$ cat config.mk
export PLATFORM = ihp-sg13g2
export DESIGN_NAME = fetch_stage
export DESIGN_NICKNAME = d
export VERILOG_FILES = /design/src/rtl/fetch_stage.sv
export SDC_FILE = /design/constraint.sdc
export NUM_CORES = 1
export LEC_CHECK = 0
export ABC_AREA = 1
export ABC_CLOCK_PERIOD_IN_PS = 3200
export BUFFER_PORTS_ARGS = -buffer_cell sg13g2_buf_2
export CORE_MARGIN = 22
export CORE_UTILIZATION = 53
export CTS_BUF_LIST = sg13g2_buf_8
export CTS_CLUSTER_SIZE = 5
export DETAILED_ROUTE_END_ITERATION = 8
export GPL_TIMING_DRIVEN = 0
export PLACE_DENSITY = 0.81
export SLEW_MARGIN = 20
export SYNTH_ARGS = -nofsm -noshare
export SYNTH_HDL_FRONTEND = slang
export SYNTH_SLANG_ARGS = --single-unit
$ cat constraint.sdc
create_clock -name clk -period 3.2 [get_ports clk]
set_input_delay 0.16 -clock clk [delete_from_list [all_inputs] [get_ports clk]]
set_output_delay 0.16 -clock clk [all_outputs]
set_load 0.01 [all_outputs]
$ cat src/rtl/fetch_stage.sv
// Instruction-fetch stage and IF/ID pipeline register of the RV32I core.
// One outstanding imem request, a one-entry fetch buffer, and redirect/stall/flush handling.
module fetch_stage #(
    parameter logic [31:0] RESET_PC  = 32'h0000_0000,
    parameter logic [31:0] NOP_INSTR = 32'h0000_0013
) (
    input  logic        clk,
    input  logic        rst,
    input  logic        StallF,
    input  logic        StallD,
    input  logic        FlushD,
    input  logic        PCSrcE,
    input  logic [31:0] PCTargetE,
    output logic        imem_req,
    output logic [31:0] imem_addr,
    input  logic [31:0] imem_rdata,
    input  logic        imem_valid,
    output logic [31:0] PCF,
    output logic [31:0] InstrD,
    output logic [31:0] PCD,
    output logic [31:0] PCPlus4D,
    output logic        ValidD
);

    typedef enum logic [1:0] {IDLE, WAIT, DROP} state_t;

    state_t      state, state_nxt;
    logic [31:0] fb_instr, fb_pc;
    logic        fb_valid;
    logic        fb_take;
    logic        fill;

    assign fb_take   = fb_valid & ~StallD & ~FlushD & ~PCSrcE;
    assign fill      = (state == WAIT) & imem_valid & ~PCSrcE;
    assign imem_addr = PCF;

    always_comb begin
        // NOTE: every output of this block gets a default first, so no path can infer a latch.
        imem_req  = 1'b0;
        state_nxt = state;
        case (state)
            IDLE: begin
                if (!rst && !StallF && !PCSrcE && (!fb_valid || fb_take)) begin
                    imem_req  = 1'b1;
                    state_nxt = WAIT;
                end
            end
            WAIT: begin
                // A response coincident with a redirect is simply dropped here.
                if (imem_valid)  state_nxt = IDLE;
                else if (PCSrcE) state_nxt = DROP;
            end
            DROP: begin
                if (imem_valid) state_nxt = IDLE;
            end
            default: state_nxt = IDLE;
        endcase
    end

    always_ff @(posedge clk or posedge rst) begin
        // NOTE: sequential state uses non-blocking assignments so all registers update together.
        if (rst) begin
            state    <= IDLE;
            PCF      <= RESET_PC;
            fb_valid <= 1'b0;
        end else begin
            state <= state_nxt;
            if (PCSrcE) begin
                PCF      <= {PCTargetE[31:2], 2'b00};
                fb_valid <= 1'b0;
            end else if (fill) begin
                PCF      <= PCF + 32'd4;
                fb_valid <= 1'b1;
            end else if (fb_take) begin
                fb_valid <= 1'b0;
            end
        end
    end

    // NOTE: buffer payload is qualified by fb_valid, so it needs no reset.
    always_ff @(posedge clk) begin
        if (fill) begin
            fb_instr <= imem_rdata;
            fb_pc    <= PCF;
        end
    end

    always_ff @(posedge clk or posedge rst) begin
        if (rst) begin
            InstrD   <= NOP_INSTR;
            PCD      <= 32'h0;
            PCPlus4D <= 32'h0;
            ValidD   <= 1'b0;
        end else if (FlushD || PCSrcE) begin
            InstrD <= NOP_INSTR;
            ValidD <= 1'b0;
        end else if (!StallD) begin
            if (fb_valid) begin
                InstrD   <= fb_instr;
                PCD      <= fb_pc;
                PCPlus4D <= fb_pc + 32'd4;
                ValidD   <= 1'b1;
            end else begin
                InstrD <= NOP_INSTR;
                ValidD <= 1'b0;
            end
        end
    end

endmodule
==> impl_results.rst, run 1 <==
.. list-table::
   :header-rows: 1

   * - Metric
     - Value
   * - Overall via count from detail_route
     - 7309
   * - Final estimated routing congestion in global placement
     - 0.553
   * - Clock slew at reported path FFs
     - 0.03 ns
   * - Clk_skew
     - 0.00936 ns
   * - Cell seen most often among critical-path stages
     - sg13g2_nor3_2
   * - F_max
     - 345 MHz
   * - Count of port buffers added during placement
     - 221
   * - Number of global-route vias before repair
     - 7357
   * - Maximum number of pins on one net before global-route repair
     - 17
   * - Endpoints failing setup
     - 0
   * - Endpoint class of the critical path
     - flip-flop
   * - Clock root buffer
     - sg13g2_buf_8
   * - Arrival @ worst endpoint
     - 3.09 ns
   * - Post-route ant nets
     - 0
   * - Core area
     - 28000 µm²
   * - Mean post-synth cell area
     - 17.6 µm²
   * - Slowest cell on the critical path
     - sg13g2_nand4_1
   * - Max-fanout violation count
     - 1
   * - Max_cap viols
     - 0
   * - Final number of hold-violating endpoints
     - 0
   * - Overall power consumption
     - 8.05 mW
   * - Critical path type
     - reg2reg
   * - Flip-flop and latch area
     - 9210 µm²
   * - Cell count after synthesis
     - 862
   * - Pwr Density
     - 412 nW/µm²
   * - # clock sinks
     - 188
   * - Routed length per instance
     - 29.7 µm
   * - Maximum fanout along the worst path
     - 6
   * - Number of buffers inserted during clock tree synthesis
     - 49
   * - Pin slew with the least headroom to its limit
     - 0.319 ns
   * - Hold path startpoint
     - imem_rdata[14]
   * - Number of well taps
     - 0
   * - Overall global routing resource usage
     - 11.1%
   * - Result of the run
     - finished with violations
   * - Routed vias/inst
     - 5.70
   * - Initial antenna violation count
     - 0
   * - Global route total overflow
     - 0
   * - Layout fillers
     - 1293
   * - Seq cells post-synth
     - 188
   * - Post-synthesis sequential area ratio
     - 60.9%
   * - Number of instances in the placed design
     - 1211
   * - Cell variety after synth
     - 26
   * - RSZ-0062 raised after global routing
     - no
   * - Post-layout minimum cycle time
     - 2.90 ns
   * - Worst endpoint required time
     - 3.38 ns
   * - Final cycle utilization of the critical path
     - 90.7%
   * - Endpoint of the lowest-slack register-to-register path
     - PCF[31]$_DFFE_PP0P_
   * - Violated checks
     - max-fanout violations
   * - DRC marker count from the first detailed-route iteration
     - 399
   * - Die span in y
     - 213 µm
   * - Area overhead of the layout relative to synthesis
     - 29.0%
   * - Startpoint kind of the worst setup timing path
     - flip-flop
   * - Worst-case register-to-register setup slack
     - 0.30 ns
   * - Startpoint of the most critical register-to-register path
     - PCF[3]$_DFFE_PP0P_
   * - Die X-Extent
     - 213 µm
   * - Number of non-filler instances in the completed layout
     - 1282
   * - Clock latency on the worst-skew pair
     - 0.31 ns
   * - CTS tree
     - done
   * - DRC viols
     - 0
   * - Total Routed Length
     - 38100 µm
   * - Top-level I/O count
     - 233
   * - Highest-count cells in the layout ignoring fill and taps
     - 221 x sg13g2_buf_2, 188 x sg13g2_dfrbpq_1, 142 x sg13g2_nand2_1
   * - Endpoint, Worst Hold
     - fb_instr[14]$_DFFE_PP_
   * - Maximum ir drop on the vdd rail
     - 6.37 mV
   * - Max stage delay on crit path
     - 0.30 ns
   * - Class of the worst hold path
     - in2reg
   * - Hold WS
     - 0.0403 ns
   * - Multi-input combinational cell area
     - 4770 µm²
   * - Half-perimeter wire length of the detailed placement result
     - 30200 µm
   * - First-pass iteration count of the detailed router
     - 4
   * - Starting density of the core
     - 54.0%
   * - Number of cells traversed by the worst register-to-register path
     - 16
   * - Area of the mapped netlist
     - 15100 µm²
   * - Number of slew-limit violations in the final report
     - 0
   * - Antenna diode count
     - 0
   * - First-pass GRT wire length
     - 55600 µm
   * - Count of H-tree levels built during CTS
     - 5
   * - Leading cell type in the layout, fill and taps excluded
     - sg13g2_buf_2
   * - Die area
     - 45300 µm²
   * - Fraction of final layout cells with drive strength greater than 1
     - 22.2%
   * - Number of warnings printed during yosys synthesis
     - 1
   * - Total Nets Final
     - 1351
   * - Cell count of the worst hold path
     - 2
   * - Number of buffers on the longest clock path
     - 3
   * - Number of standard-cell rows in the floorplan
     - 44
   * - Max-slew headroom at the worst pin
     - 87.3%
   * - Critical-path cell list
     - nand2_2 -> nor3_2 -> nand4_1 -> nor3_2 -> nand4_1 -> nor3_2 -> nand4_1 -> buf_4 -> nor3_2 -> nand3_1 -> nor3_2 -> nand3_1 -> nor3_2 -> nand2_1 -> nand2_1 -> nand3_1
   * - Leakage power total
     - 667 nW
-- where the power goes --
| group | internal, mW | switching, mW |
|---|---|---|
| Clock | 1.12 | 0.668 |
| Combinational | 0.728 | 0.880 |
| Sequential | 4.31 | 0.342 |
-- state kept, by name, indices dropped and copies added (netlist names) --
register,flops
InstrD,32
fb_instr,32
PCD,30
PCF,30
PCPlus4D,30
fb_pc,30
state,2
ValidD,1
fb_valid,1
-- worst max-delay path, delay by kind of cell, from the launching register on --
kind | cells | cell delay (ns)
simple gates | 15 | 2.38
buf+inv | 1 | 0.13
flops | 1 | 0.26
-- logic make-up (layout without fill, tap and decap cells) --
family	after synthesis	in the layout	share of synthesized area (%)
AND/OR/NAND/NOR	255	255	14.0
AO/OA/AOI/OAI	184	184	11.5
other	2	70	0.0960
multiplexers	36	36	4.32
XOR/XNOR	18	18	1.73
flip-flops	188	188	60.9
buffers and inverters	179	531	7.52
-- through the flow --
step                      instance area, µm²  util (%)  setup WS [ns]  TNS [ns]
final                                  19500      69.7          0.298         0
after detailed placement               18100      64.5          0.237         0
after global placement                 17600      62.9         -0.213    -22.58
after floorplan                        15600         -          0.677         0
after global routing                   19500      69.7         0.0639         0
after CTS                              19200      68.7          0.224         0
-- metal layers --
| metal | vias to the layer above | track usage (%) | wire (µm) |
|---|---|---|---|
| Metal1 | 3747 | - | - |
| Metal2 | 3375 | 28.0 | 20100 |
| Metal3 | 187 | 16.9 | 16300 |
| Metal4 | 0 | 0.769 | 1700 |
| Metal5 | - | 0 | 0 |
-- area by class of cell --
type                            instances  share of cell area (%)
Clock buffer                           49                    5.92
Buffer                                 77                    2.98
Clock inverter                          4                   0.112
Timing Repair Buffer                  299                    13.9
Inverter                              102                    2.84
Sequential cell                       188                    47.2
Multi-Input combinational cell        493                    24.4
Tie cell                               70                    2.60
-- how the worst max path moves through the flow --
stage	start	end	slack [ns]	cells past startpoint
6_report	PCF[3]$_DFFE_PP0P_	PCF[31]$_DFFE_PP0P_	0.30	16
3_5_place_dp	PCF[3]$_DFFE_PP0P_	PCF[31]$_DFFE_PP0P_	0.24	15
2_1_floorplan	rst	InstrD[0]$_DFFE_PP1P_	0.68	1
5_1_grt	fb_pc[3]$_DFFE_PP_	PCPlus4D[30]$_DFFE_PP0P_	0.06	14
3_3_place_gp	rst	PCD[12]$_DFFE_PP0P_	-0.21	2
4_1_cts	PCF[3]$_DFFE_PP0P_	PCF[31]$_DFFE_PP0P_	0.22	15
-- Yosys cell counts (all sizes together) --
library cell / count / area, µm²
a21o: 6 / 76.2
nor2b: 3 / 27.2
or2: 1 / 10.9
a22oi: 25 / 271
nor2: 27 / 200
inv: 102 / 555
mux2: 36 / 653
buf: 77 / 582
nand3: 39 / 354
nand3b: 6 / 76.2
a21oi: 27 / 245
and2: 2 / 18.1
nor3: 19 / 230
o21ai: 126 / 1140
tiehi: 1 / 7.26
nand4: 11 / 120
tielo: 1 / 7.26
dfrbpq: 188 / 9210
nand2: 144 / 1050
xnor2: 18 / 261
nand2b: 3 / 27.2
-- what timing repair did --
| item | 4_1_cts | 5_1_grt |
|---|---|---|
| setup buffers | 0 | 2 |
| resized for setup | 0 | 0 |
| hold buffers | 0 | 16 |
| endpoints found under the setup margin | 0 | 5 |
| endpoints found under the hold margin | 0 | 16 |
Note: power is estimated with default switching activity, not from simulation.
==> run 2: changes to the inputs <==
--- a/config.mk
+++ b/config.mk
@@ -8,7 +8,7 @@
 export ABC_AREA = 1
 export ABC_CLOCK_PERIOD_IN_PS = 3200
 export BUFFER_PORTS_ARGS = -buffer_cell sg13g2_buf_2
-export CORE_MARGIN = 22
+export CORE_MARGIN = 35
 export CORE_UTILIZATION = 53
 export CTS_BUF_LIST = sg13g2_buf_8
 export CTS_CLUSTER_SIZE = 5
==> run 2 against run 1 <==
  * Critical path depth is the same
  * Die area is 26% higher
  * Final cell count is 1.1% lower
  * The run still ends with max-fanout violations unresolved
  * Highest routed layer unchanged
==> impl_results.rst, run 2 (same netlist as run 1, synthesis figures left out) <==
.. list-table::
   :header-rows: 1

   * - Metric
     - Value
   * - Number of standard-cell rows in the floorplan
     - 43 (was 44)
   * - Number of buffers on the longest clock path
     - 3 (unchanged)
   * - CTS tree
     - done (unchanged)
   * - Clock root buffer
     - sg13g2_buf_8 (unchanged)
   * - Number of instances in the placed design
     - 1211 (unchanged)
   * - Top-level I/O count
     - 233 (unchanged)
   * - Antenna diode count
     - 0 (unchanged)
   * - Half-perimeter wire length of the detailed placement result
     - 33100 µm (was 30200 µm)
   * - Count of H-tree levels built during CTS
     - 5 (unchanged)
   * - Clock latency on the worst-skew pair
     - 0.30 ns (was 0.31 ns)
   * - Die span in y
     - 239 µm (was 213 µm)
   * - Critical path type
     - reg2reg (unchanged)
   * - First-pass GRT wire length
     - 57500 µm (was 55600 µm)
   * - Overall power consumption
     - 8.04 mW (was 8.05 mW)
   * - Global route total overflow
     - 0 (unchanged)
   * - Cell seen most often among critical-path stages
     - sg13g2_nor3_2 (unchanged)
   * - Max stage delay on crit path
     - 0.30 ns (about the same)
   * - Starting density of the core
     - 55.2% (was 54.0%)
   * - DRC marker count from the first detailed-route iteration
     - 434 (was 399)
   * - Fraction of final layout cells with drive strength greater than 1
     - 22.6% (was 22.2%)
   * - Routed length per instance
     - 32.0 µm (was 29.7 µm)
   * - Endpoint class of the critical path
     - flip-flop (unchanged)
   * - Area overhead of the layout relative to synthesis
     - 27.4% (was 29.0%)
   * - Max-slew headroom at the worst pin
     - 88.2% (was 87.3%)
   * - RSZ-0062 raised after global routing
     - no (unchanged)
   * - Arrival @ worst endpoint
     - 3.05 ns (was 3.09 ns)
   * - Maximum fanout along the worst path
     - 5 (was 6)
   * - Post-layout minimum cycle time
     - 2.87 ns (was 2.90 ns)
   * - Max_cap viols
     - 0 (unchanged)
   * - Number of slew-limit violations in the final report
     - 0 (unchanged)
   * - Final estimated routing congestion in global placement
     - 0.559 (was 0.553)
   * - Pwr Density
     - 417 nW/µm² (was 412 nW/µm²)
   * - Number of global-route vias before repair
     - 7162 (was 7357)
   * - Slowest cell on the critical path
     - sg13g2_nand4_1 (unchanged)
   * - Leakage power total
     - 632 nW (was 667 nW)
   * - First-pass iteration count of the detailed router
     - 4 (unchanged)
   * - Layout fillers
     - 1279 (was 1293)
   * - Clk_skew
     - 0.00517 ns (was 0.00936 ns)
   * - Die X-Extent
     - 239 µm (was 213 µm)
   * - Number of buffers inserted during clock tree synthesis
     - 49 (unchanged)
   * - Number of non-filler instances in the completed layout
     - 1268 (was 1282)
   * - Total Nets Final
     - 1337 (was 1351)
   * - Overall global routing resource usage
     - 9.09% (was 11.1%)
   * - Final number of hold-violating endpoints
     - 0 (unchanged)
   * - Routed vias/inst
     - 5.72 (was 5.70)
   * - Critical-path cell list
     - inv_1 -> nor3_2 -> nand4_1 -> nor3_2 -> nand4_1 -> nor3_2 -> nand4_1 -> buf_4 -> nor3_2 -> nand3_1 -> nor3_2 -> nand3_1 -> nor3_2 -> nand2_1 -> nand2_1 -> nand3_1 (was nand2_2 -> nor3_2 -> nand4_1 -> nor3_2 -> nand4_1 -> nor3_2 -> nand4_1 -> buf_4 -> nor3_2 -> nand3_1 -> nor3_2 -> nand3_1 -> nor3_2 -> nand2_1 -> nand2_1 -> nand3_1)
   * - Number of well taps
     - 0 (unchanged)
   * - F_max
     - 348 MHz (was 345 MHz)
   * - Initial antenna violation count
     - 0 (unchanged)
   * - Registers with the most flip-flops
     - InstrD x32, fb_instr x32 (unchanged)
   * - Core Util, Final
     - 70.4% (was 69.7%)
   * - Core area
     - 27400 µm² (was 28000 µm²)
   * - Class of the worst hold path
     - in2reg (unchanged)
   * - DRC viols
     - 0 (unchanged)
   * - # clock sinks
     - 188 (unchanged)
   * - Count of port buffers added during placement
     - 221 (unchanged)
   * - Worst endpoint required time
     - 3.38 ns (about the same)
   * - Result of the run
     - finished with violations (unchanged)
   * - Cell type group with the largest total delay on the critical path
     - simple AND/OR/NAND/NOR gates (unchanged)
   * - Final cycle utilization of the critical path
     - 89.7% (was 90.7%)
   * - Pin slew with the least headroom to its limit
     - 0.296 ns (was 0.319 ns)
   * - Post-route ant nets
     - 0 (unchanged)
   * - Highest-count cells in the layout ignoring fill and taps
     - 222 x sg13g2_buf_2, 188 x sg13g2_dfrbpq_1, 142 x sg13g2_nand2_1 (was 221 x sg13g2_buf_2, 188 x sg13g2_dfrbpq_1, 142 x sg13g2_nand2_1)
   * - Startpoint kind of the worst setup timing path
     - flip-flop (unchanged)
   * - Total Routed Length
     - 40600 µm (was 38100 µm)
   * - Endpoints failing setup
     - 0 (unchanged)
   * - Max-fanout violation count
     - 1 (unchanged)
   * - Maximum number of pins on one net before global-route repair
     - 17 (unchanged)
   * - Violated checks
     - max-fanout violations (unchanged)
   * - Overall via count from detail_route
     - 7252 (was 7309)
   * - Leading cell type in the layout, fill and taps excluded
     - sg13g2_buf_2 (unchanged)
   * - Buffers plus inverters on the worst setup path
     - 2 (was 1)
   * - Clock slew at reported path FFs
     - 0.03 ns (about the same)
   * - Maximum ir drop on the vdd rail
     - 7.49 mV (was 6.37 mV)
   * - Die area
     - 57100 µm² (was 45300 µm²)
## run 2: cell count changes in the layout (fill, tap and decap cells not counted)
cell                  change
sg13g2_buf_1              +1
sg13g2_dlygate4sd3_1     -16
sg13g2_buf_2              +1
## run 2: final timing paths
kind                                                 end  slack, ns  cells after the start                   from
worst max-delay path                 PCF[31]$_DFFE_PP0P_       0.33                     16     PCF[4]$_DFFE_PP0P_
worst min-delay path              fb_instr[20]$_DFFE_PP_       0.05                      2         imem_rdata[20]
worst max register to register       PCF[31]$_DFFE_PP0P_       0.33                     16     PCF[4]$_DFFE_PP0P_
worst min register to register     InstrD[0]$_DFFE_PP1P_       0.28                      1  fb_instr[0]$_DFFE_PP_
max in group asynchronous         InstrD[15]$_DFFE_PP0P_       2.12                      6                    rst
min in group asynchronous       PCPlus4D[23]$_DFFE_PP0P_       0.33                      3                    rst
## run 2: where the power goes
group	internal [mW]	switching [mW]	total, mW
logic	0.718	0.903	1.62
registers	4.31	0.333	4.64
clock network	1.12	0.657	1.78
total	6.15	1.89	8.04
## run 2: metrics by stage
step           cell area, µm²  setup TNS [ns]  hold slack [ns]  worst slack [ns]
5_1_grt                 19300               0           0.0116            0.0188
4_1_cts                 19200               0           0.0258             0.213
2_1_floorplan           15600               0            0.257             0.677
3_5_place_dp            18100               0            0.270             0.228
6_report                19300               0           0.0456             0.330
3_3_place_gp            17600          -17.78            0.269            -0.176
## run 2: final cells by class
type | instances | area (µm²) | share of cell area, %
multi-input cells | 493 | 4770 | 24.7
clock inverters | 4 | 21.8 | 0.113
tie cells | 70 | 508 | 2.64
clock buffers | 49 | 1160 | 6.00
repair buffers | 285 | 2480 | 12.9
flip-flops and latches | 188 | 9210 | 47.8
plain buffers | 77 | 582 | 3.02
inverters | 102 | 555 | 2.88
## run 2: repair_timing
| action | 4_1_cts | 5_1_grt |
|---|---|---|
| hold buffers | 0 | 0 |
| endpoints found under the setup margin | 0 | 8 |
| setup buffers | 0 | 4 |
| gates resized for setup | 0 | 0 |
## run 2: per-layer routing
layer	vias up	global-route usage (%)	routed length, µm	part of all wire, %
Metal1	3704	-	-	-
Metal2	3349	22.9	21700	53
Metal3	199	14.1	17500	43
Metal4	0	0.290	1420	3.5
Metal5	-	0	0	0
==> run 3: changes to the inputs <==
--- a/config.mk
+++ b/config.mk
@@ -8,13 +8,14 @@
 export ABC_AREA = 1
 export ABC_CLOCK_PERIOD_IN_PS = 3200
 export BUFFER_PORTS_ARGS = -buffer_cell sg13g2_buf_2
+export CAP_MARGIN = 20
 export CORE_MARGIN = 35
-export CORE_UTILIZATION = 53
+export CORE_UTILIZATION = 54
 export CTS_BUF_LIST = sg13g2_buf_8
 export CTS_CLUSTER_SIZE = 5
 export DETAILED_ROUTE_END_ITERATION = 8
 export GPL_TIMING_DRIVEN = 0
-export PLACE_DENSITY = 0.81
+export PLACE_DENSITY = 0.83
 export SLEW_MARGIN = 20
 export SYNTH_ARGS = -nofsm -noshare
 export SYNTH_HDL_FRONTEND = slang
==> run 3 against run 2 <==
  * The run still ends with max-fanout violations unresolved
  * Global-route usage increased by 0.24 points
  * Total power about the same
  * Wire length shrank 0.23%
  * Highest routed layer is now Metal5
  * Register-to-register slack about the same
  * Final cell count grew 0.16%
  * Sequential power barely moved
==> impl_results.rst, run 3 (same netlist as run 1, synthesis figures left out) <==
.. list-table::
   :header-rows: 1

   * - Metric
     - Value
   * - Critical-path cell list
     - nand3_1 -> nor3_1 -> nand4_1 -> nor3_2 -> nand4_1 -> nor3_2 -> nand4_1 -> nor3_1 -> nand4_1 -> nor3_1 -> nand2_1 -> nand2_1 -> nand3_1 -> o21ai_1 (was inv_1 -> nor3_2 -> nand4_1 -> nor3_2 -> nand4_1 -> nor3_2 -> nand4_1 -> buf_4 -> nor3_2 -> nand3_1 -> nor3_2 -> nand3_1 -> nor3_2 -> nand2_1 -> nand2_1 -> nand3_1)
   * - DR WL Metal3
     - 17500 µm (about the same)
   * - Max stage delay on crit path
     - 0.32 ns (was 0.30 ns)
   * - Pin slew with the least headroom to its limit
     - 0.308 ns (was 0.296 ns)
   * - Net switching fraction of the power
     - 23.6% (was 23.5%)
   * - # clock sinks
     - 188 (unchanged)
   * - Antenna diode count
     - 0 (unchanged)
   * - Violated checks
     - max-fanout violations (unchanged)
   * - Arrival @ worst endpoint
     - 3.03 ns (was 3.05 ns)
   * - Number of cells traversed by the worst register-to-register path
     - 14 (was 16)
   * - Overall power consumption
     - 8.05 mW (was 8.04 mW)
   * - Clk_skew
     - 0.00609 ns (was 0.00517 ns)
   * - Count of port buffers added during placement
     - 221 (unchanged)
   * - Pint
     - 6.15 mW (about the same)
   * - Core area
     - 27200 µm² (was 27400 µm²)
   * - Routed length on Metal2
     - 20900 µm (was 21700 µm)
   * - Sequential share of power
     - 57.7% (about the same)
   * - Critical path type
     - reg2reg (unchanged)
   * - Slowest cell on the critical path
     - sg13g2_nand4_1 (unchanged)
   * - Routed length per instance
     - 31.9 µm (was 32.0 µm)
   * - Registers with the most flip-flops
     - InstrD x32, fb_instr x32 (unchanged)
   * - Final cycle utilization of the critical path
     - 89.4% (was 89.7%)
   * - Number of global-route vias before repair
     - 7252 (was 7162)
   * - Class of the worst hold path
     - in2reg (unchanged)
   * - RSZ-0062 raised after global routing
     - no (unchanged)
   * - Area overhead of the layout relative to synthesis
     - 27.5% (was 27.4%)
   * - Part of the total power dissipated in the clock network
     - 22.1% (was 22.2%)
   * - Total Nets Final
     - 1339 (was 1337)
   * - Max_cap viols
     - 0 (unchanged)
   * - Die span in y
     - 237 µm (was 239 µm)
   * - Number of standard-cell rows in the floorplan
     - 43 (unchanged)
   * - Number of buffers inserted during clock tree synthesis
     - 49 (unchanged)
   * - Top-level I/O count
     - 233 (unchanged)
   * - Leading cell type in the layout, fill and taps excluded
     - sg13g2_buf_2 (unchanged)
   * - Maximum fanout along the worst path
     - 4 (was 5)
   * - Overall via count from detail_route
     - 7327 (was 7252)
   * - Total Routed Length
     - 40500 µm (was 40600 µm)
   * - Number of well taps
     - 0 (unchanged)
   * - Final number of hold-violating endpoints
     - 0 (unchanged)
   * - Number of instances in the placed design
     - 1211 (unchanged)
   * - Initial antenna violation count
     - 0 (unchanged)
   * - Fraction of final layout cells with drive strength greater than 1
     - 22.5% (was 22.6%)
   * - Maximum number of pins on one net before global-route repair
     - 17 (unchanged)
   * - DRC viols
     - 0 (unchanged)
   * - Clock slew at reported path FFs
     - 0.03 ns (about the same)
   * - Combinational Power Share
     - 20.2% (about the same)
   * - Area of all placed cells without fillers
     - 19300 µm² (about the same)
   * - Switching component of the power
     - 1.90 mW (was 1.89 mW)
   * - Summed negative setup slack over all endpoints
     - 0 ns (unchanged)
   * - F_max
     - 349 MHz (was 348 MHz)
   * - Max-fanout violation count
     - 1 (unchanged)
   * - Number of slew-limit violations in the final report
     - 0 (unchanged)
   * - Endpoint class of the critical path
     - flip-flop (unchanged)
   * - Number of buffers on the longest clock path
     - 3 (unchanged)
   * - Die X-Extent
     - 237 µm (was 239 µm)
   * - Clock latency on the worst-skew pair
     - 0.30 ns (about the same)
   * - Pwr Density
     - 417 nW/µm² (about the same)
   * - Cell count of the worst hold path
     - 2 (unchanged)
   * - CTS tree
     - done (unchanged)
   * - Highest-count cells in the layout ignoring fill and taps
     - 222 x sg13g2_buf_2, 188 x sg13g2_dfrbpq_1, 142 x sg13g2_nand2_1 (unchanged)
   * - Worst endpoint required time
     - 3.37 ns (was 3.38 ns)
   * - First-pass iteration count of the detailed router
     - 5 (was 4)
   * - Cell Area, Placed
     - 18100 µm² (unchanged)
   * - Number of non-filler instances in the completed layout
     - 1270 (was 1268)
   * - Result of the run
     - finished with violations (unchanged)
   * - Die area
     - 56300 µm² (was 57100 µm²)
   * - Global route total overflow
     - 0 (unchanged)
   * - Post-route ant nets
     - 0 (unchanged)
   * - Leakage power total
     - 624 nW (was 632 nW)
   * - Max-slew headroom at the worst pin
     - 87.7% (was 88.2%)
   * - Half-perimeter wire length of the detailed placement result
     - 33000 µm (was 33100 µm)
   * - Routed vias/inst
     - 5.77 (was 5.72)
   * - Post-layout minimum cycle time
     - 2.86 ns (was 2.87 ns)
   * - First-pass GRT wire length
     - 57000 µm (was 57500 µm)
   * - Starting density of the core
     - 55.7% (was 55.2%)
   * - Final estimated routing congestion in global placement
     - 0.563 (was 0.559)
   * - Clock root buffer
     - sg13g2_buf_8 (unchanged)
   * - Cell seen most often among critical-path stages
     - sg13g2_nand4_1 (was sg13g2_nor3_2)
   * - Count of H-tree levels built during CTS
     - 5 (unchanged)
   * - Startpoint kind of the worst setup timing path
     - flip-flop (unchanged)
   * - Endpoints failing setup
     - 0 (unchanged)
   * - Maximum ir drop on the vdd rail
     - 12.3 mV (was 7.49 mV)
   * - Overall global routing resource usage
     - 9.32% (was 9.09%)
   * - DRC marker count from the first detailed-route iteration
     - 418 (was 434)
   * - Metal4 wire len
     - 1930 µm (was 1420 µm)
-- run 3: cell types whose count changed in the layout (fill, tap and decap cells not counted) --
cell / previous run / this run
sg13g2_buf_1: 137 / 139
-- run 3: what timing repair did --
| action | in CTS | in global routing |
|---|---|---|
| resized for setup | 0 | 0 |
| setup buffers | 0 | 6 |
| endpoints found under the setup margin | 0 | 6 |
| hold buffers | 0 | 0 |
-- run 3: area by class of cell --
class / count / area (µm²)
Clock buffer: 49 / 1160
Timing Repair Buffer: 287 / 2490
Inverter: 102 / 555
Clock inverter: 4 / 21.8
Fill cell: 1234 / 7860
Buffer: 77 / 582
Tie cell: 70 / 508
Multi-Input combinational cell: 493 / 4770
Sequential cell: 188 / 9210
-- run 3: critical path: cells and delay by family (launching register included) --
family	cells	cell delay [ns]
AOI/OAI and AO/OA	1	0.06
DFF	1	0.19
and+or+nand+nor	13	2.45
-- run 3: power groups by stage --
stage / logic [mW] / registers [mW] / clock network, mW
2_1_floorplan: 0.781 / 4.68 / 0
3_3_place_gp: 1.55 / 4.65 / 0
3_5_place_dp: 1.64 / 4.67 / 0
4_1_cts: 1.65 / 4.65 / 1.78
5_1_grt: 1.80 / 4.72 / 1.87
6_report: 1.63 / 4.64 / 1.78
-- run 3: path summary, 6_finish.rpt --
check                      slack, ns                       end                  start
max reg2reg                     0.34  PCPlus4D[29]$_DFFE_PP0P_     fb_pc[3]$_DFFE_PP_
min reg2reg                     0.29     InstrD[0]$_DFFE_PP1P_  fb_instr[0]$_DFFE_PP_
max in group asynchronous       2.14       PCD[10]$_DFFE_PP0P_                    rst
min                             0.05    fb_instr[18]$_DFFE_PP_         imem_rdata[18]
min in group asynchronous       0.29    InstrD[21]$_DFFE_PP0P_                    rst
max                             0.34  PCPlus4D[29]$_DFFE_PP0P_     fb_pc[3]$_DFFE_PP_
-- run 3: metrics by stage --
step                util, %  hold WS, ns  worst slack (ns)
floorplan                 -        0.257             0.677
detailed placement     66.5        0.279             0.183
finish                 71.1       0.0453             0.338
CTS                    70.9       0.0267             0.164
global route           71.1       0.0120            0.0604
global placement       64.9        0.269            -0.173
-- run 3: metal layers --
layer   vias up  part of all wire, %  track usage (%)
Metal1     3716                    -                -
Metal2     3382                   52             23.2
Metal4       11                  4.8            0.481
Metal3      218                   43             14.6
Metal5        -                 0.12                0
